<file path="config.mk">
export PLATFORM = asap7
export DESIGN_NAME = wavetable_voice_scheduler
export DESIGN_NICKNAME = d
export VERILOG_FILES = /design/src/rtl/wavetable_voice_scheduler.sv
export SDC_FILE = /design/constraint.sdc
export NUM_CORES = 1
export LEC_CHECK = 0
export BUFFER_PORTS_ARGS = -buffer_cell BUFx2_ASAP7_75t_R
export CORE_MARGIN = 1
export CORE_UTILIZATION = 55
export CORNER = WC
export CTS_CLUSTER_DIAMETER = 10
export CTS_CLUSTER_SIZE = 20
export DETAILED_ROUTE_END_ITERATION = 12
export GPL_TIMING_DRIVEN = 0
export PLACE_DENSITY = 0.82
export SLEW_MARGIN = 5
export SYNTH_ARGS = -nofsm -noshare
export SYNTH_HDL_FRONTEND = slang
export SYNTH_SLANG_ARGS = --single-unit
export TNS_END_PERCENT = 20
</file>
<file path="constraint.sdc">
# times in ps, capacitances in fF
create_clock -name clk_in -period 715 [get_ports clk_in]
set_input_delay 71.5 -clock clk_in [delete_from_list [all_inputs] [get_ports clk_in]]
set_output_delay 71.5 -clock clk_in [all_outputs]
set_load 2 [all_outputs]
</file>
<file path="src/rtl/wavetable_voice_scheduler.sv">
// Shares the wavetable BRAM read port among NUM_VOICES voices and mixes their samples once per tick.
// Define MIX_SATURATE_EN for a saturating offset mix instead of the default averaging mix.
module wavetable_voice_scheduler #(
  parameter int NUM_VOICES   = 4,
  parameter int PHASE_WIDTH  = 32,
  parameter int ADDR_WIDTH   = 16,
  parameter int DATA_WIDTH   = 8,
  parameter int BRAM_LATENCY = 2
) (
  input  logic                              clk_in,
  input  logic                              rst_in,
  input  logic                              sample_tick_in,
  input  logic [NUM_VOICES-1:0]             voice_active_in,
  input  logic [NUM_VOICES*PHASE_WIDTH-1:0] phase_in,
  output logic [ADDR_WIDTH-1:0]             bram_addr_out,
  input  logic [DATA_WIDTH-1:0]             bram_data_in,
  output logic [DATA_WIDTH-1:0]             sample_out,
  output logic                              sample_valid_out,
  output logic                              busy_out,
  output logic                              overrun_out
);

  localparam int LOG2V = $clog2(NUM_VOICES);
  localparam int ACC_W = DATA_WIDTH + LOG2V + 1;
  localparam logic [DATA_WIDTH-1:0] MID = DATA_WIDTH'(1) << (DATA_WIDTH - 1);
  localparam logic [BRAM_LATENCY-1:0] LAST_MASK = BRAM_LATENCY'(1) << (BRAM_LATENCY - 1);

  typedef enum logic [1:0] {IDLE, ISSUE, DRAIN, DONE} state_t;

  state_t                         state_q, state_d;
  logic [LOG2V-1:0]               idx_q, idx_d;
  logic [NUM_VOICES*ADDR_WIDTH-1:0] snapAddr_q, snapAddr_d;
  logic [NUM_VOICES-1:0]          snapActive_q, snapActive_d;
  logic [ADDR_WIDTH-1:0]          addr_q, addr_d;
  logic signed [ACC_W-1:0]        acc_q, acc_d;
  logic [BRAM_LATENCY-1:0]        tagValid_q, tagValid_d;
  logic [BRAM_LATENCY-1:0]        tagActive_q, tagActive_d;
  logic [DATA_WIDTH-1:0]          sample_q, sample_d;
  logic                           valid_q, valid_d;
  logic                           overrun_q, overrun_d;

  logic signed [ACC_W-1:0] dataExt, midExt, contrib, mixSum;
  logic [DATA_WIDTH-1:0]   mix;
  logic [LOG2V-1:0]        idxNext;
  logic                    unusedPhaseBits;

  assign unusedPhaseBits = ^phase_in;
  assign dataExt = ACC_W'(bram_data_in);
  assign midExt  = ACC_W'(MID);
  assign idxNext = idx_q + 1'b1;

  // Per-voice contribution and final mix arithmetic; mix is taken from the accumulator's next value
  // so the voice exiting the tag pipeline on the DRAIN->DONE edge is included.
  always_comb begin
    contrib = '0;
    mix     = '0;
    mixSum  = '0;
`ifdef MIX_SATURATE_EN
    if (tagActive_q[BRAM_LATENCY-1]) contrib = dataExt - midExt;
    mixSum = acc_d + midExt;
    if (mixSum < 0)
      mix = '0;
    else if (mixSum > ACC_W'({DATA_WIDTH{1'b1}}))
      mix = '1;
    else
      mix = mixSum[DATA_WIDTH-1:0];
`else
    contrib = tagActive_q[BRAM_LATENCY-1] ? dataExt : midExt;
    mix     = acc_d[LOG2V +: DATA_WIDTH];
`endif
  end

  always_comb begin
    state_d      = state_q;
    idx_d        = idx_q;
    snapAddr_d   = snapAddr_q;
    snapActive_d = snapActive_q;
    addr_d       = addr_q;
    acc_d        = acc_q;
    sample_d     = sample_q;
    valid_d      = 1'b0;
    overrun_d    = overrun_q;
    tagValid_d   = '0;
    tagActive_d  = '0;
    for (int k = 1; k < BRAM_LATENCY; k++) begin
      tagValid_d[k]  = tagValid_q[k-1];
      tagActive_d[k] = tagActive_q[k-1];
    end

    if (tagValid_q[BRAM_LATENCY-1]) acc_d = acc_q + contrib;
    if (sample_tick_in && state_q != IDLE) overrun_d = 1'b1;

    case (state_q)
      IDLE: begin
        if (sample_tick_in) begin
          for (int v = 0; v < NUM_VOICES; v++)
            snapAddr_d[v*ADDR_WIDTH +: ADDR_WIDTH] =
              phase_in[v*PHASE_WIDTH + PHASE_WIDTH - ADDR_WIDTH +: ADDR_WIDTH];
          snapActive_d = voice_active_in;
          addr_d       = phase_in[PHASE_WIDTH-1 -: ADDR_WIDTH];
          acc_d        = '0;
          idx_d        = '0;
          state_d      = ISSUE;
        end
      end
      ISSUE: begin
        tagValid_d[0]  = 1'b1;
        tagActive_d[0] = snapActive_q[idx_q];
        if (idx_q == LOG2V'(NUM_VOICES - 1)) begin
          state_d = DRAIN;
        end else begin
          idx_d  = idxNext;
          addr_d = snapAddr_q[idxNext*ADDR_WIDTH +: ADDR_WIDTH];
        end
      end
      DRAIN: begin
        // Only the final stage may still hold a tag; it is accumulated on this same edge.
        if ((tagValid_q & ~LAST_MASK) == '0) begin
          sample_d = mix;
          valid_d  = 1'b1;
          state_d  = DONE;
        end
      end
      DONE:    state_d = IDLE;
      default: state_d = IDLE;
    endcase
  end

  always_ff @(posedge clk_in) begin
    if (rst_in) begin
      state_q      <= IDLE;
      idx_q        <= '0;
      snapAddr_q   <= '0;
      snapActive_q <= '0;
      addr_q       <= '0;
      acc_q        <= '0;
      tagValid_q   <= '0;
      tagActive_q  <= '0;
      sample_q     <= MID;
      valid_q      <= 1'b0;
      overrun_q    <= 1'b0;
    end else begin
      state_q      <= state_d;
      idx_q        <= idx_d;
      snapAddr_q   <= snapAddr_d;
      snapActive_q <= snapActive_d;
      addr_q       <= addr_d;
      acc_q        <= acc_d;
      tagValid_q   <= tagValid_d;
      tagActive_q  <= tagActive_d;
      sample_q     <= sample_d;
      valid_q      <= valid_d;
      overrun_q    <= overrun_d;
    end
  end

  assign bram_addr_out    = addr_q;
  assign sample_out       = sample_q;
  assign sample_valid_out = valid_q;
  assign busy_out         = (state_q != IDLE);
  assign overrun_out      = overrun_q;

endmodule

</file>
==> summary.md, run 1 <==
| Metric | Value |
|---|---|
| Outcome | `finished, final reports clean` |
| Top layer in use | `M5` |
| Cts hold-fix bufs | `0` |
| Worst slew pin tran | `121 ps` |
| Synthesized flop and latch total | `112` |
| Number of vias per cell | `7.22` |
| Area grow syn2layout | `13.0%` |
| Design area | `100 um^2` |
| Peak supply drop | `0.00135 V` |
| Commonest non-fill, non-tap cell in the layout | `BUFx2` |
| Critical path launch point type | `register` |
| R2R depth | `13` |
| HPWL Detailed | `1.53 mm` |
| Clk buf depth | `2` |
| Initial DRT Pass Iterations | `4` |
| Die ar. | `216 um^2` |
| Clock latency on the worst-skew pair | `97 ps` |
| Period minus WS final | `598 ps` |
| Syn_area_per_cell | `0.122 um^2` |
| NetSw | `0.0864 mW` |
| Final Max Slew Viols | `0` |
| Post-synthesis cell count | `731` |
| Layout cell share with drive strength beyond 1 | `49.6%` |
| Max_cap viols | `0` |
| R2r endpoint | `sample_out[2]` |
| Gate power share | `26.0%` |
| Final design utilization | `64.0%` |
| DRC | `0` |
| Switching Fraction | `27.6%` |
| Height of the chip | `14.7 um` |
| WL M4 | `216 um` |
| CTS sink cnt | `112` |
| DR WL M3 | `937 um` |
| Remaining antenna violation count | `0` |
| Sum of negative setup slack | `0 ps` |
| Internal power | `0.225 mW` |
| Seq/Total Area, Yosys | `36.7%` |
| Setup CP Type | `register to register` |
| Worst path top cell family by delay | `compound AO/OA/AOI/OAI gates` |
| Hold Path End | `acc_q[9]` |
| Global-route wire length before repair | `2.97 mm` |
| CP max stage cell | `DFFHQNx1` |
| Final clock skew | `7.32 ps` |
| Post-DP Area | `99.2 um^2` |
| RSZ-0062 raised after global routing | `false` |
| CP bufs+invs | `5` |
| Worst hold start | `rst_in` |
| Antenna cell count | `0` |
| Crit path capture type | `register` |
| Flop pwr share | `53.3%` |
| Mapped cell area | `88.9 um^2` |
| LEAKAGE | `1270 nW` |
| Setup violators final | `0` |
| Cts repair resizes | `0` |
| Vias in the first global route | `6,387` |
| Total number of vias | `6,798` |
| Critical Path RT | `811 ps` |
| Worst Path Arrival | `694 ps` |
| Largest net degree at the start of global routing | `16` |
| FF-to-FF setup slack | `117 ps` |
| Final Wtd Congestion | `0.630` |
| Most frequent cells in the layout | `224 x BUFx2, 127 x OA211x2, 112 x DFFHQNx1` |
| Nets@finish | `991` |
| Max stage delay on crit path | `96 ps` |
| Cell row count | `46` |
| Total setup buffers inserted after CTS | `0` |
| Clk network pwr share | `20.8%` |
| Type of the most critical hold path | `input pin to register` |
| Yosys warnings | `1` |
| Initial DRC Count | `336` |
| Final Hold Violating Endpoints | `0` |
| GRT Total Usage | `10.8%` |
| Drt wl/cell | `2.02 um` |
| Input/output buffers | `105` |
| Unique masters post-synth | `38` |
| TritonCTS clock tree | `done` |
| Total Routed Length | `1.90 mm` |
| Fmax | `1670 MHz` |
| M2 wire length | `651 um` |
| Overflow after GRT | `0` |
| Rel. slew slack | `62.2%` |
| Placed cells | `928` |
| Initial Utilization | `56.6%` |
| Num ports | `170` |
| Syn_nets | `875` |
| Final Cycle Share | `83.7%` |
| # H-tree levels | `3` |
| CORE AREA | `157 um^2` |
| Pwr dens | `3110 mW/mm^2` |
| Clock Pin Slew Worst Setup and Hold Paths | `42 ps` |
| Die width | `14.7 um` |
| Hold Path Depth | `3` |
| CTS Root Cell | `BUFx4` |
| Critical-path cell list | `BUFx12f > INVx8 > BUFx12f > AND2x2 > FAx1 > INVx1 > OA211x2 > AO22x2 > OR4x1 > NAND3x1 > NAND2x1 > OA211x2 > BUFx6f` |
| R2r startpoint | `tagActive_q[1]` |
| CTS Buf Count | `9` |
| Worst Path Max Fanout | `10` |
| Post-Layout Cell Count | `941` |
## per-layer routing
metal  vias up  global-route usage (%)
M5           0                    4.05
M7           -                       0
M1        2656                       -
M3         501                    22.4
M6           0                       0
M2        3553                    22.9
M4          88                    2.91
## through the flow
stage	worst slack [ps]	power [mW]	hold slack, ps
floorplan	153	0.234	71.7
global placement	132	0.252	72.7
detailed placement	126	0.253	73.3
CTS	122	0.313	29.4
global route	105	0.321	28.6
finish	117	0.313	31.1
## layout make-up
class | instances | area [um^2]
Clock buffer | 12 | 1.18
Timing Repair Buffer | 105 | 7.65
Buffer | 123 | 9.46
Sequential cell | 112 | 32.7
Multi-Input combinational cell | 414 | 43.1
Fill cell | 844 | 56.5
Inverter | 82 | 3.69
Tap cell | 92 | 2.68
Clock inverter | 1 | 0.0729
## flip-flops by register name, indices dropped and copies added (netlist names)
signal            count
idx_q                 2
tagActive_q           2
snapActive_q          4
tagValid_q            2
overrun_out           1
acc_q                10
bram_addr_out        16
sample_out            8
state_q               2
sample_valid_out      1
snapAddr_q           64
## Yosys cell counts, drive strengths merged
cell type	count	area, um^2
OR2	3	0.262
NAND2	80	7.00
AOI211	1	0.175
XNOR2	6	0.977
INV	82	3.69
OA211	127	14.8
OAI21	3	0.350
OA22	1	0.146
FA	1	0.204
AO221	3	0.437
AND2	11	0.962
OA21	26	2.65
XOR2	2	0.321
OR4	6	0.612
OR3	61	5.34
AOI21	2	0.233
AO21	18	1.59
NOR2	31	2.71
NOR3	4	0.642
BUF	123	9.46
OAI22	6	0.875
AO211	1	0.233
AOI22	3	0.437
AO22	1	0.146
AOI221	1	0.204
OR5	1	0.117
AO32	1	0.117
AND3	11	1.08
NAND3	2	0.321
DFFHQN	112	32.7
AND5	1	0.117
## power by group through the flow
| stage | Clock (mW) | Combinational (mW) | Sequential, mW |
|---|---|---|---|
| final | 0.0649 | 0.0813 | 0.167 |
| after global routing | 0.0695 | 0.0848 | 0.167 |
| after CTS | 0.0655 | 0.0808 | 0.167 |
| after detailed placement | 0 | 0.0805 | 0.173 |
| after global placement | 0 | 0.0793 | 0.172 |
| after floorplan | 0 | 0.0626 | 0.172 |
## worst max-delay path by stage
stage | depth (start not counted) | slack [ps] | startpoint | end
global route | 13 | 105 | tagActive_q[1] | sample_out[2]
CTS | 13 | 122 | tagActive_q[1] | sample_out[2]
global placement | 13 | 132 | tagActive_q[1] | sample_out[2]
floorplan | 13 | 153 | tagActive_q[1] | sample_out[2]
detailed placement | 13 | 126 | tagActive_q[1] | sample_out[2]
finish | 13 | 117 | tagActive_q[1] | sample_out[2]
## cell families (layout without fill, tap and decap cells)
family          after synthesis  after routing  share of synthesized area, %
simple gates                211            211                          21.6
buf+inv                     205            323                          14.8
xor+xnor                      8              8                          1.46
compound gates              194            194                          25.2
fa+ha+maj                     1              1                         0.230
flops                       112            112                          36.7
## tightest hold or removal path, delay by kind of cell
kind	cells	cell delay, ps
AND/OR/NAND/NOR	2	55
buffers and inverters	1	25
(Power assumes the default switching activity.)
==> run 2, diff against run 1 <==
Clock period 715 ps to 580 ps, I/O delays scaled along.
==> summary.md, run 2 (synthesis results as in run 1) <==
| Metric | Value |
|---|---|
| Initial DRC Count | `361 (+7.4%)` |
| Setup violators final | `0 (unchanged)` |
| Input/output buffers | `105 (unchanged)` |
| Worst Path Arrival | `663 ps (-31 ps)` |
| Antenna cell count | `0 (unchanged)` |
| Vias in the first global route | `6,390 (+0.047%)` |
| Post-DP Area | `99.2 um^2 (unchanged)` |
| M4 usage | `2.91% (unchanged)` |
| Final Hold Violating Endpoints | `0 (unchanged)` |
| Number of vias per cell | `7.23 (about the same)` |
| Fillcell total | `843 (-0.12%)` |
| Biggest register | `snapAddr_q` |
| Placed cells | `928 (unchanged)` |
| Period minus WS final | `567 ps (-31.6 ps)` |
| Layout cell share with drive strength beyond 1 | `49.8% (+0.24 points)` |
| Internal power | `0.277 mW (+23%)` |
| Clk buf depth | `2 (unchanged)` |
| HPWL Detailed | `1.53 mm (unchanged)` |
| CORE AREA | `157 um^2 (unchanged)` |
| Post-Layout Cell Count | `945 (+0.43%)` |
| NetSw | `0.107 mW (+23%)` |
| CP max stage cell | `DFFHQNx1` |
| Max reg flops | `64 (unchanged)` |
| Total number of vias | `6,828 (+0.44%)` |
| Clock Pin Slew Worst Setup and Hold Paths | `43 ps (about the same)` |
| M2 Use GR | `22.9% (unchanged)` |
| Final design utilization | `64.2% (+0.21 points)` |
| Register area | `32.7 um^2 (unchanged)` |
| Critical-path cell list | `BUFx12 > INVx8 > BUFx12f > AND2x4 > FAx1 > INVx1 > OA211x2 > AO22x2 > OR4x1 > NAND3x1 > NAND2x1 > OA211x2 > BUFx6f` |
| Num ports | `170 (unchanged)` |
| GR peak layer | `M2` |
| Most frequent cells in the layout | `227 x BUFx2, 127 x OA211x2, 112 x DFFHQNx1` |
| Overflow after GRT | `0 (unchanged)` |
| Footprint of the multi-input gates | `43.1 um^2 (+0.14%)` |
| Global-route wire length before repair | `2.97 mm (about the same)` |
| Max_cap viols | `0 (unchanged)` |
| Worst slew pin tran | `121 ps (+0.0822 ps)` |
| Flop pwr share | `53.3% (about the same)` |
| Height of the chip | `14.7 um (unchanged)` |
| Die ar. | `216 um^2 (unchanged)` |
| Switching Fraction | `27.7% (about the same)` |
| Crit path capture type | `register` |
| Initial DRT Pass Iterations | `4 (unchanged)` |
| Pwr dens | `3820 mW/mm^2 (+23%)` |
| Final Max Slew Viols | `0 (unchanged)` |
| Final Cycle Share | `97.7% (+14 points)` |
| Peak supply drop | `0.00166 V (+23%)` |
| Design area | `101 um^2 (+0.33%)` |
| Commonest non-fill, non-tap cell in the layout | `BUFx2` |
| Worst Path Max Fanout | `10 (unchanged)` |
| Remaining antenna violation count | `0 (unchanged)` |
| Drt wl/cell | `2.02 um (about the same)` |
| Nets@finish | `995 (+0.40%)` |
| Cell row count | `46 (unchanged)` |
| Initial Utilization | `56.6% (unchanged)` |
| Setup CP Type | `register to register` |
| Grt M3 use | `22.4% (unchanged)` |
| GRT Total Usage | `10.8% (unchanged)` |
| CTS Root Cell | `BUFx4` |
| Fmax | `1760 MHz (+5.6%)` |
| Clk network pwr share | `20.7% (about the same)` |
| Area grow syn2layout | `13.4%` |
| Critical path launch point type | `register` |
| CP most frequent cell | `OA211x2` |
| Max stage delay on crit path | `86 ps (-10 ps)` |
| Type of the most critical hold path | `input pin to register` |
| Gate power share | `26.0% (about the same)` |
| Final Wtd Congestion | `0.630 (unchanged)` |
| Sum of negative setup slack | `0 ps (unchanged)` |
| Die width | `14.7 um (unchanged)` |
| Largest net degree at the start of global routing | `16 (unchanged)` |
| Outcome | `finished, final reports clean` |
| Rel. slew slack | `62.1% (about the same)` |
| Total Routed Length | `1.91 mm (+0.47%)` |
| CTS Buf Count | `9 (unchanged)` |
| Critical Path RT | `677 ps (-134 ps)` |
| CTS sink cnt | `112 (unchanged)` |
| # H-tree levels | `3 (unchanged)` |
| DRC | `0 (unchanged)` |
| Final clock skew | `7.19 ps (-0.131 ps)` |
| LEAKAGE | `1280 nW (+0.61%)` |
| Clock latency on the worst-skew pair | `97 ps (about the same)` |
| TritonCTS clock tree | `done` |
-- run 2: final cells by class --
| class | count | area share, % |
|---|---|---|
| Sequential cell | 112 | 32.4 |
| Clock inverter | 1 | 0.0723 |
| Tap cell | 92 | 2.66 |
| Timing Repair Buffer | 109 | 7.90 |
| Inverter | 82 | 3.66 |
| Clock buffer | 12 | 1.17 |
| Multi-Input combinational cell | 414 | 42.8 |
| Buffer | 123 | 9.36 |
-- run 2: timing repair --
| item | 4_1_cts | 5_1_grt |
|---|---|---|
| setup buffers | 1 | 3 |
| setup endpoints to repair | 2 | 4 |
| gates resized for setup | 0 | 3 |
| hold buffers | 0 | 0 |
| pin swaps | 1 | 6 |
-- run 2: critical path: cells and delay by family (launching register included) --
kind / cells / cell delay [ps]
AO/OA/AOI/OAI: 3 / 160
buffers and inverters: 5 / 133
AND/OR/NAND/NOR: 4 / 149
flip-flops: 1 / 86
adder cells (fa/ha/maj): 1 / 37
-- run 2: final timing paths --
path	from	endpoint	slack (ps)	cells after the start
max	tagActive_q[1]	sample_out[2]	13	13
min reg2reg	tagActive_q[0]	tagActive_q[1]	73	1
max reg2reg	tagActive_q[1]	sample_out[2]	13	13
min	rst_in	acc_q[9]	18	3
-- run 2: stage by stage --
step	worst slack [ps]	hold WS, ps	total power, mW
global route	-1.24	15.1	0.396
CTS	3.20	15.9	0.385
global placement	-3.47	72.7	0.310
floorplan	17.9	71.7	0.289
finish	13.3	18.3	0.385
detailed placement	-9.18	73.3	0.312
-- run 2: power by group through the flow --
stage          logic, mW  clock network, mW  registers, mW
3_3_place_gp      0.0976                  0          0.213
6_report           0.100             0.0799          0.205
5_1_grt            0.104             0.0856          0.206
2_1_floorplan     0.0770                  0          0.212
4_1_cts           0.0994             0.0807          0.205
3_5_place_dp      0.0990                  0          0.213
-- run 2: routing by layer --
layer / up-vias / routed length, um
M3: 498 / 949
M1: 2665 / -
M2: 3579 / 663
M7: - / 0
M5: 0 / 95
M6: 0 / 0
M4: 86 / 202
==> run 3, diff against run 2 <==
Settings changed: PLACE_DENSITY 0.82 to 0.86.
==> summary.md, run 3 (synthesis results as in run 1) <==
| Metric | Value |
|---|---|
| Layout cell share with drive strength beyond 1 | `50.0% (+0.18 points)` |
| Largest net degree at the start of global routing | `19 (+3)` |
| Global-route wire length before repair | `2.80 mm (-5.6%)` |
| Max reg flops | `64 (unchanged)` |
| Period minus WS final | `566 ps (-0.937 ps)` |
| Most frequent cells in the layout | `226 x BUFx2, 127 x OA211x2, 112 x DFFHQNx1` |
| Final Max Slew Viols | `0 (unchanged)` |
| Type of the most critical hold path | `input pin to register` |
| # H-tree levels | `3 (unchanged)` |
| Pwr dens | `3930 mW/mm^2 (+2.8%)` |
| Initial DRC Count | `206 (-43%)` |
| Height of the chip | `14.7 um (unchanged)` |
| Nets@finish | `995 (unchanged)` |
| Final Hold Violating Endpoints | `0 (unchanged)` |
| Placed cells | `928 (unchanged)` |
| LEAKAGE | `1280 nW (+0.44%)` |
| Initial DRT Pass Iterations | `4 (unchanged)` |
| Area grow syn2layout | `13.8%` |
| Worst Path Max Fanout | `10 (unchanged)` |
| Worst path top cell family by delay | `compound AO/OA/AOI/OAI gates` |
| GRT Total Usage | `10.3% (-0.47 points)` |
| Remaining antenna violation count | `0 (unchanged)` |
| FF-to-FF setup slack | `14 ps (about the same)` |
| Post-Layout Cell Count | `948 (+0.32%)` |
| Clock Pin Slew Worst Setup and Hold Paths | `49 ps (+7 ps)` |
| Final clock skew | `8.22 ps (+1.04 ps)` |
| Critical path launch point type | `register` |
| CORE AREA | `157 um^2 (unchanged)` |
| Input/output buffers | `105 (unchanged)` |
| Number of vias per cell | `7.02 (-2.9%)` |
| Cts hold-fix bufs | `0 (unchanged)` |
| Rel. slew slack | `63.2% (+1.1 points)` |
| Fillcell total | `852 (+1.1%)` |
| Max stage delay on crit path | `88 ps (about the same)` |
| Clock latency on the worst-skew pair | `101 ps (+4 ps)` |
| Cell row count | `46 (unchanged)` |
| Final Cycle Share | `97.5% (-0.16 points)` |
| Vias in the first global route | `6,041 (-5.5%)` |
| Critical Path RT | `660 ps (-16 ps)` |
| Worst Path Arrival | `646 ps (-17 ps)` |
| HPWL Detailed | `1.45 mm (-5.2%)` |
| Crit path capture type | `register` |
| CTS sink cnt | `112 (unchanged)` |
| CP max stage cell | `DFFHQNx1` |
| CP bufs+invs | `4 (-1)` |
| Setup violators final | `0 (unchanged)` |
| Commonest non-fill, non-tap cell in the layout | `BUFx2` |
| Clk buf depth | `2 (unchanged)` |
| GR peak layer | `M2` |
| Final Wtd Congestion | `0.605 (-3.9%)` |
| Worst slew pin tran | `118 ps (-3.40 ps)` |
| DRC | `0 (unchanged)` |
| Die width | `14.7 um (unchanged)` |
| CTS Buf Count | `9 (unchanged)` |
| M2 Use GR | `23.0% (+0.12 points)` |
| Sum of negative setup slack | `0 ps (unchanged)` |
| Critical-path cell list | `BUFx12 > INVx8 > BUFx12f > AND2x2 > FAx1 > BUFx3 > OR4x1 > OA21x2 > AO211x2 > AO21x1 > XOR2x2 > AO21x1` |
| Antenna cell count | `0 (unchanged)` |
| Peak supply drop | `0.00133 V (-20%)` |
| Max_cap viols | `0 (unchanged)` |
| Outcome | `finished, final reports clean` |
| Total number of vias | `6,653 (-2.6%)` |
| Post-DP Area | `99.2 um^2 (unchanged)` |
| Fmax | `1770 MHz (+0.17%)` |
| RSZ-0062 raised after global routing | `false` |
| M4 usage | `2.80% (-0.11 points)` |
| Final design utilization | `64.5% (+0.23 points)` |
| Setup CP Type | `register to register` |
| CTS Root Cell | `BUFx4` |
| Drt wl/cell | `1.92 um (-5.1%)` |
| Biggest register | `snapAddr_q` |
| TritonCTS clock tree | `done` |
| Overflow after GRT | `0 (unchanged)` |
| Total Routed Length | `1.82 mm (-4.8%)` |
| Initial Utilization | `56.6% (unchanged)` |
| Design area | `101 um^2 (+0.36%)` |
| Num ports | `170 (unchanged)` |
| Die ar. | `216 um^2 (unchanged)` |
| CP most frequent cell | `AO21x1` |
| Grt M3 use | `20.2% (-2.2 points)` |
==> run 3: changes by cell type in the layout (fill, tap and decap cells not counted), sizes merged <==
cell  delta
INV      +4
BUF      -1
==> run 3: what timing repair did <==
action	CTS	global route
endpoints found under the hold margin	0	0
pin swaps	1	2
setup buffers	1	3
gates resized for setup	0	2
setup endpoints to repair	2	3
==> run 3: power by group <==
group | internal (mW) | switching (mW)
sequential | 0.197 | 0.00801
combinational | 0.0530 | 0.0457
clock | 0.0333 | 0.0597
total | 0.283 | 0.113
==> run 3: worst reg2reg max path: stages (launching register included) <==
cell and delay [ps]:
DFFHQNx1 88, BUFx12 47, INVx8 16, BUFx12f 28, AND2x2 32, FAx1 30
BUFx3 40, OR4x1 68, OA21x2 39, AO211x2 40, AO21x1 38, XOR2x2 55
AO21x1 28
==> run 3: metal layers <==
layer	vias to the layer above	routed length, um
M7	-	0
M1	2667	-
M4	92	195
M5	4	93
M3	443	858
M2	3447	668
M6	0	4
==> run 3: metrics by stage <==
step | power (mW) | worst slack (ps) | hold slack [ps]
3_3_place_gp | 0.310 | -2.71 | 71.8
2_1_floorplan | 0.289 | 17.9 | 71.7
3_5_place_dp | 0.311 | -7.58 | 76.4
6_report | 0.398 | 14.3 | 9.41
4_1_cts | 0.398 | 5.35 | 6.44
5_1_grt | 0.409 | 1.14 | 5.34
==> run 3: layout make-up <==
class | instances | area [um^2] | share of cell area [%]
timing repair buffer | 109 | 7.96 | 7.87
clock buffer | 11 | 1.20 | 1.18
buffer | 123 | 9.43 | 9.32
tap | 92 | 2.68 | 2.65
inverter | 82 | 3.69 | 3.65
clock inverter | 5 | 0.481 | 0.476
sequential | 112 | 32.7 | 32.3
multi-input combinational | 414 | 43.1 | 42.6
==> run 3: final timing paths <==
check | start | end | cells after the start
max | tagActive_q[1] | sample_out[7] | 12
max reg2reg | tagActive_q[1] | sample_out[7] | 12
min reg2reg | tagActive_q[0] | tagActive_q[1] | 1
min | rst_in | acc_q[0] | 3
